===== src/rtl/mem_arb_pkg.sv =====
// Shared definitions for mem_arbiter: FSM state encoding, owner ids and counter width.
package mem_arb_pkg;

  localparam int CNT_W = 4;

  typedef enum logic [2:0] {
    IDLE   = 3'd0,
    ACCESS = 3'd1,
    RESP   = 3'd2,
    DUMP   = 3'd3,
    HALTED = 3'd4
  } state_e;

  localparam logic OWN_IF  = 1'b0;
  localparam logic OWN_MEM = 1'b1;

endpackage


===== src/rtl/mem_lat_counter.sv =====
// Load/clear down-counter timing the ACCESS phase; is_last flags the final cycle.
module mem_lat_counter #(
  parameter int CNT_W = 4
) (
  input  logic             clk,
  input  logic             rst,
  input  logic             load,
  input  logic             clr,
  input  logic             dec,
  input  logic [CNT_W-1:0] load_val,
  output logic             is_last
);

  logic [CNT_W-1:0] cnt_q, cnt_d;

  always_comb begin
    cnt_d = cnt_q;
    if (clr) begin
      cnt_d = '0;
    end else if (load) begin
      cnt_d = load_val;
    end else if (dec && (cnt_q != '0)) begin
      cnt_d = cnt_q - 1'b1;
    end
  end

  always_ff @(posedge clk or posedge rst) begin
    if (rst) begin
      cnt_q <= '0;
    end else begin
      cnt_q <= cnt_d;
    end
  end

  assign is_last = (cnt_q == {{(CNT_W-1){1'b0}}, 1'b1});

endmodule


===== src/rtl/mem_arbiter.sv =====
// Shares one memory2c-style memory between IF (read-only) and MEM (read/write) and sequences the halt dump.
// Optional macro MEM_ALIGN_CHECK_EN: odd addresses skip the memory, return 0 and pulse err.
module mem_arbiter
  import mem_arb_pkg::*;
#(
  parameter int LATENCY      = 2,
  parameter int STARVE_LIMIT = 4
) (
  input  logic        clk,
  input  logic        rst,
  input  logic        if_req,
  input  logic [15:0] if_addr,
  output logic [15:0] if_rdata,
  output logic        if_done,
  input  logic        mem_req,
  input  logic        mem_wr,
  input  logic [15:0] mem_addr,
  input  logic [15:0] mem_wdata,
  output logic [15:0] mem_rdata,
  output logic        mem_done,
  input  logic        halt,
  output logic        m_enable,
  output logic        m_wr,
  output logic [15:0] m_addr,
  output logic [15:0] m_data_in,
  input  logic [15:0] m_data_out,
  output logic        m_createdump,
  output logic        halted,
  output logic        err
);

  localparam logic [CNT_W-1:0] LAT_V    = CNT_W'(LATENCY);
  localparam logic [CNT_W-1:0] STARVE_V = CNT_W'(STARVE_LIMIT);

  state_e           state_q, state_d;
  logic             owner_q, owner_d;
  logic             wr_q, wr_d;
  logic [15:0]      addr_q, addr_d;
  logic [15:0]      wdata_q, wdata_d;
  logic [15:0]      rdata_q, rdata_d;
  logic [CNT_W-1:0] starve_q, starve_d;
  logic             lat_load, lat_clr, lat_dec, lat_last;
  logic             grant_if;
`ifdef MEM_ALIGN_CHECK_EN
  logic             err_q, err_d;
`endif

  // IF overrides MEM priority only once MEM has won STARVE_LIMIT times in a row against a waiting IF.
  assign grant_if = if_req && (!mem_req || (starve_q == STARVE_V));
  assign lat_dec  = (state_q == ACCESS);

  always_comb begin
    state_d  = state_q;
    owner_d  = owner_q;
    wr_d     = wr_q;
    addr_d   = addr_q;
    wdata_d  = wdata_q;
    rdata_d  = rdata_q;
    starve_d = starve_q;
    lat_load = 1'b0;
    lat_clr  = 1'b0;
`ifdef MEM_ALIGN_CHECK_EN
    err_d    = err_q;
`endif
    case (state_q)
      IDLE: begin
        if (halt) begin
          state_d = DUMP;
        end else if (if_req || mem_req) begin
          owner_d  = grant_if ? OWN_IF : OWN_MEM;
          addr_d   = grant_if ? if_addr : mem_addr;
          wr_d     = grant_if ? 1'b0 : mem_wr;
          wdata_d  = mem_wdata;
          if (grant_if || !if_req) begin
            starve_d = '0;
          end else if (starve_q != STARVE_V) begin
            starve_d = starve_q + 1'b1;
          end
          lat_load = 1'b1;
          state_d  = ACCESS;
`ifdef MEM_ALIGN_CHECK_EN
          err_d = 1'b0;
          if (addr_d[0]) begin
            err_d    = 1'b1;
            rdata_d  = '0;
            lat_load = 1'b0;
            state_d  = RESP;
          end
`endif
        end
      end
      ACCESS: begin
        if (lat_last) begin
          if (!wr_q) begin
            rdata_d = m_data_out;
          end
          state_d = RESP;
        end
      end
      RESP: begin
        lat_clr = 1'b1;
        state_d = IDLE;
      end
      DUMP:    state_d = HALTED;
      HALTED:  state_d = HALTED;
      default: state_d = IDLE;
    endcase
  end

  always_ff @(posedge clk or posedge rst) begin
    if (rst) begin
      state_q  <= IDLE;
      owner_q  <= OWN_IF;
      wr_q     <= 1'b0;
      addr_q   <= '0;
      wdata_q  <= '0;
      rdata_q  <= '0;
      starve_q <= '0;
    end else begin
      state_q  <= state_d;
      owner_q  <= owner_d;
      wr_q     <= wr_d;
      addr_q   <= addr_d;
      wdata_q  <= wdata_d;
      rdata_q  <= rdata_d;
      starve_q <= starve_d;
    end
  end

`ifdef MEM_ALIGN_CHECK_EN
  always_ff @(posedge clk or posedge rst) begin
    if (rst) begin
      err_q <= 1'b0;
    end else begin
      err_q <= err_d;
    end
  end

  assign err = (state_q == RESP) && err_q;
`else
  assign err = 1'b0;
`endif

  mem_lat_counter #(.CNT_W(CNT_W)) u_lat (
    .clk      (clk),
    .rst      (rst),
    .load     (lat_load),
    .clr      (lat_clr),
    .dec      (lat_dec),
    .load_val (LAT_V),
    .is_last  (lat_last)
  );

  // Write strobe only on the last ACCESS cycle so the memory sees a single write edge.
  assign m_enable     = (state_q == ACCESS);
  assign m_wr         = m_enable && wr_q && lat_last;
  assign m_addr       = addr_q;
  assign m_data_in    = wdata_q;
  assign m_createdump = (state_q == DUMP);
  assign halted       = (state_q == HALTED);
  assign if_done      = (state_q == RESP) && (owner_q == OWN_IF);
  assign mem_done     = (state_q == RESP) && (owner_q == OWN_MEM);
  assign if_rdata     = if_done  ? rdata_q : '0;
  assign mem_rdata    = mem_done ? rdata_q : '0;

endmodule


===== config.mk =====
export PLATFORM = ihp-sg13g2
export DESIGN_NAME = mem_arbiter
export DESIGN_NICKNAME = d
export VERILOG_FILES = /design/src/rtl/mem_arb_pkg.sv /design/src/rtl/mem_lat_counter.sv /design/src/rtl/mem_arbiter.sv
export SDC_FILE = /design/constraint.sdc
export NUM_CORES = 1
export LEC_CHECK = 0
export BUFFER_PORTS_ARGS = -buffer_cell sg13g2_buf_2
export CAP_MARGIN = 25
export CORE_UTILIZATION = 50
export CTS_BUF_LIST = sg13g2_buf_8
export CTS_CLUSTER_DIAMETER = 150
export DETAILED_ROUTE_END_ITERATION = 8
export GPL_TIMING_DRIVEN = 0
export PLACE_DENSITY = 0.83
export SYNTH_ARGS = -nofsm -noshare
export SYNTH_HDL_FRONTEND = slang
export SYNTH_SLANG_ARGS = --single-unit

===== constraint.sdc =====
create_clock -name clk -period 3.2 [get_ports clk]
set_input_delay 0.64 -clock clk [delete_from_list [all_inputs] [get_ports clk]]
set_output_delay 0.64 -clock clk [all_outputs]
set_load 0.05 [all_outputs]

## Word level (Yosys, flattened, before mapping)

Index checks and enable logic that the tools add are counted.
Widths: inputs -> output; s select.

| storage, ports and cells | value |
|---|---|
| register bits | 61 |
| latch bits | 0 |
| bits in writable memories | 0 |
| memory bits (read-only) | 0 |
| input port bits | 70 |
| logic and storage cells | 60 |
| memories kept | 0 |

| cells by class | value |
|---|---|
| add/subtract/negate cells | 2 |
| $mul | 0 |
| divide/modulo/power cells | 0 |
| $lt $le $gt $ge | 0 |
| eq/ne operators | 9 |
| shifts and indexed selects | 0 |
| muxes and demuxes | 18 |
| bitwise gates (word level) | 3 |
| reductions and logical operators | 20 |

Operator list:

| operator | count |
|---|---|
| $mux 16 | 3 |
| $mux 4 | 5 |
| $mux 3 | 3 |
| $pmux 3 s3 | 1 |
| $eq 3x2->1 const B | 2 |
| $logic_and 1x1->1 | 6 |
| $mux 1 | 6 |
| $reduce_and 3->1 | 2 |
| $add 4x1->4 const B | 1 |
| $eq 4x1->1 const B | 1 |
| $eq 4x3->1 const B | 1 |
| $ne 4x3->1 const B | 1 |
| $reduce_and 4->1 | 1 |
| $reduce_bool 4->1 | 1 |
| $sub 4x1->4 const B | 1 |
| $eq 3x1->1 const B | 1 |
| $eq 3x3->1 const B | 1 |
| $logic_not 3->1 | 1 |
| $logic_or 1x1->1 | 3 |
| $ne 3x3->1 const B | 1 |
| $not 1->1 | 3 |
| $reduce_bool 3->1 | 1 |
| $logic_not 1->1 | 2 |
| $ne 2x1->1 const B | 1 |
| other kinds (3) | 3 |

## Depth between registers and ports, before layout

| logic depth | value |
|---|---|
| depth in word-level cells | 6 |
| depth in mapped cells | 6 |

## Modules after synthesis

Synthesis repeated with hierarchy kept, for this count alone.

| second synthesis, totals | value |
|---|---|
| cells, all modules | 311 |
| area, all modules | 5,709.3 µm² |

Modules (own cells, without submodules):

| module | instances | cells an instance | area an instance (µm²) |
|---|---|---|---|
| mem_arbiter | 1 | 280 | 5,248.5 |
| mem_lat_counter | 1 | 31 | 460.9 |

## Worst setup path after synthesis

OpenSTA, ideal clock, no wires.

| timing | value |
|---|---|
| path type | register to output |
| start | register state_q[0] |
| end | output if_rdata[10] |
| arrival time | 1.113 ns |
| required time | 2.560 ns |
| path slack | 1.447 ns |
| stages on the path, launching flop included | 5 |
| buffers on the path | 1 |
| cells stage by stage | dfrbpq_1 > or2_1 > nor3_2 > buf_1 > and2_1 |

| on the way | value |
|---|---|
| cells in the longest elaborated chain, start to end | 3 |

RTL lines:

| element | line | RTL |
|---|---|---|
| start: declaration | mem_arbiter.sv:35 | `state_e state_q, state_d;` |
| start signal: assignment | mem_arbiter.sv:120 | `state_q <= state_d;` |
| $eq 3x2->1 | mem_arbiter.sv:161 | `assign if_done = (state_q == RESP) && (owner_q == OWN_IF);` |
| $logic_and 1x1->1 | mem_arbiter.sv:161 |  |
| net if_done | mem_arbiter.sv:14 | `output logic if_done,` |
| $mux 16 | mem_arbiter.sv:163 | `assign if_rdata = if_done ? rdata_q : '0;` |
| end: declaration | mem_arbiter.sv:13 | `output logic [15:0] if_rdata,` |

The timed path passes the listed nets, and every way through them passes these cells.

## Worst setup path after layout

| timing | value |
|---|---|
| start | register state_q[0] |
| end | output mem_rdata[10] |

| on the way | value |
|---|---|
| cells in the longest elaborated chain, start to end | 3 |

RTL lines:

| element | line | RTL |
|---|---|---|
| $eq 3x2->1 | mem_arbiter.sv:162 | `assign mem_done = (state_q == RESP) && (owner_q == OWN_MEM);` |
| $logic_and 1x1->1 | mem_arbiter.sv:162 |  |
| $mux 16 | mem_arbiter.sv:164 | `assign mem_rdata = mem_done ? rdata_q : '0;` |
| end: declaration | mem_arbiter.sv:19 | `output logic [15:0] mem_rdata,` |

Every way passes these cells.

==> metrics.yaml <==
die_width_um: 139
yosysTopAreaCellShare_pct: 54.8
vias: 2727
grt_pass1_wl_mm: 20.1
multi_input_area_um2: 2150
ys_warn_count: 1
worstHoldEndpoint: "m_addr[15]$_DFFE_PP0P_"
slowest_delay_ns: 0.22
metal2_usage_pct: 23.1
wire_per_inst_um: 27.2
setup_viol: 0
pre_cts_ws_ns: 1.23
wl_metal3_mm: 6.00
rsz0062_at_grt: "no"
drc: 0
slew_headroom_pct: 86.7
drtIter0Drc: 179
taps: 0
hp-class: "register to register"
cap_violations: 0
core_um2: 10600
worst-slew-pin-transition_ns: 0.334
fin_skew_ns: 0.00294
p_per_area_nw_per_um2: 465
insertedDiodeCount: 0
ys_types: 32
maxSlewViolCount: 0
r2r_start: "state_q[0]$_DFFE_PP0P_"
cpMostUsedCell: "buf_2"
worst-path-stages: 8
synth.mux.area_fraction_pct: 11.2
arrival_ns: 1.49
antenna_found_initial: 0
grtUsagemetal4_pct: 0
regArea_um2: 2990
initial_core_util_pct: 51.3
clockRootBuffer: "buf_8"
violations: "fanout limit"
rows: 27
totalPowerFinal_mw: 3.40
cp_max_fo: 8
post_synth.cell_area_avg_um2: 18.3
hold_buffers: 0
ctsHtreeMaxLevel: 4
ir_worst_vdd_mv: 6.74
gp_congestion: 0.583
dieArea_um2: 19500
worstPathCellList: "or2_1 > nor2_1 > and2_1 > buf_2 > buf_2 > buf_1 > and2_1 > buf_2"
place_hpwl_mm: 10.7
hold_depth: 2
fillCellCount: 525
totalWireLength_mm: 13.1
finalCritPeriodShare_pct: 66.6
viasPerCell: 5.66
ant_nets: 0
worst-path-buf-inv: 4
cts_buffers: 17
synthSimpleGateAreaFrac_pct: 16.2
critical-path-top-delay-family: "simple AND/OR/NAND/NOR gates"
reg2reg_setup_slack_ns: 1.69
synth-seq-cells: 61
r2r_cells: 7
min_from: "m_addr[15]$_DFFE_PP0P_"
synthCells: 299
busiest_layer: "Metal2"
die_y_um: 139
first_pass_iters: 4
cp.required_ns: 2.56
synth_compound_area_share_pct: 12.0
ctsLongestPathBuffers: 2
syn_to_final_growth_pct: 33.9
synth_comb_area_leader: "simple AND/OR/NAND/NOR gates"
cts.sinks: 61
cp_slowest_cell: "dfrbpq_1"
layout-drive-gt1-share_pct: 37.3
synth_xor_area_share_pct: 0
fin_crit_ns: 2.13
cp-end-kind: "output pin"
wl_metal4_um: 297
drv_fanout: 1
fmax_mhz: 469
synth_nets: 369
start_kind: "register"
grt_pass1_vias: 2936
setup_ws_ns: 1.07
io_buffers: 139
cts_tree: "built"
synth_ff_type: "dfrbpq_1"
syn_area_um2: 5460
cts_resized: 0
critPathKind: "register to output pin"
finalSetupTns_ns: 0
power_leakage_nw: 259
hold_slack_ns: 0.295
nets: 551
ioPinCount: 141
grt_overflow_total: 0
track_usage_pct: 9.42
yosysSeqAreaShare_pct: 54.8
status: "finished, violations left"
grt_max_degree: 17
r2r-end: "m_data_in[6]$_DFFE_PP0P_"
postCtsSetupBuffers: 0
metal3_usage_pct: 15.5
wl_metal2_mm: 6.80
clock_latency_ns: 0.22
path_clk_slew_ns: 0.03
synth_top_cell_by_area: "dfrbpq_1"
hold_violations: 0
synth.area.top_cells: "dfrbpq_1 (55%), mux2_1 (9.0%), and2_1 (8.5%), o21ai_1 (4.0%), a21oi_1 (3.8%)"
==> synth_stat cells, types with 2 or more instances <==
cell	n
dfrbpq_1	61
and2_1	51
inv_1	28
mux2_1	27
o21ai_1	24
a21oi_1	23
a22oi_1	16
buf_1	9
nand2_1	8
mux2_2	6
buf_2	5
nor2_1	5
nor3_1	5
a21o_1	3
nor2b_1	3
nor3_2	3
nor4_1	3
buf_4	2
nand2_2	2
or2_1	2
or4_1	2
==> kinds of logic (layout without fill, tap and decap cells) <==
family,count (synthesis),after routing
mux,33,33
other cells,1,1
simple gates,92,92
flops,61,61
compound gates,67,67
buf+inv,45,228
==> layer usage <==
layer,up-vias,share of wire (%)
Metal3,57,46
Metal4,0,2.3
Metal5,-,0
Metal1,1430,-
Metal2,1240,52
==> cell type report <==
class                           instances  share of cell area (%)
Buffer                                 17                    2.23
Tie cell                                1                  0.0993
Sequential cell                        61                    40.9
Multi-Input combinational cell        192                    29.4
Timing Repair Buffer                  163                    19.6
Clock inverter                          3                   0.223
Clock buffer                           17                    5.49
Inverter                               28                    2.08
==> metrics by stage <==
stage | utilization [%] | instances | area (um2)
after floorplan | - | 299 | 5460
after global placement | 63.2 | 438 | 6720
after detailed placement | 64.8 | 462 | 6890
after CTS | 68.8 | 482 | 7310
after global routing | 68.8 | 482 | 7310
final | 68.8 | 482 | 7310
==> worst min-delay path, cell delays in order (launching register included) <==
cell,delay (ns)
dfrbpq_1,0.18
inv_1,0.03
a22oi_1,0.05
==> cell usage in the layout (no fill, tap or decap), types with 6 or more instances in the layout <==
cell type	n
o21ai_1	24
mux2_2	6
mux2_1	27
and2_1	51
a22oi_1	16
a21oi_1	23
nand2_1	8
buf_1	33
buf_8	18
buf_2	144
inv_1	31
dfrbpq_1	61
==> registers in the layout, indices dropped and copies added, names as in the netlist <==
| register | flops |
|---|---|
| u_lat.cnt_q | 4 |
| wr_q | 1 |
| rdata_q | 16 |
| m_data_in | 16 |
| m_addr | 16 |
| owner_q | 1 |
| starve_q | 4 |
| state_q | 3 |
==> worst max path at each step <==
stage,from,endpoint
floorplan,rst,m_addr[0]$_DFFE_PP0P_
global placement,rst,m_addr[14]$_DFFE_PP0P_
detailed placement,mem_req,m_data_in[7]$_DFFE_PP0P_
CTS,state_q[0]$_DFFE_PP0P_,mem_rdata[10]
global route,state_q[0]$_DFFE_PP0P_,mem_rdata[13]
finish,state_q[0]$_DFFE_PP0P_,mem_rdata[10]
==> where the power goes <==
part / internal (mW) / switching, mW
Sequential: 1.50 / 0.148
Clock: 0.388 / 0.211
Combinational: 0.427 / 0.724
Power figures use the tool's default switching activity.
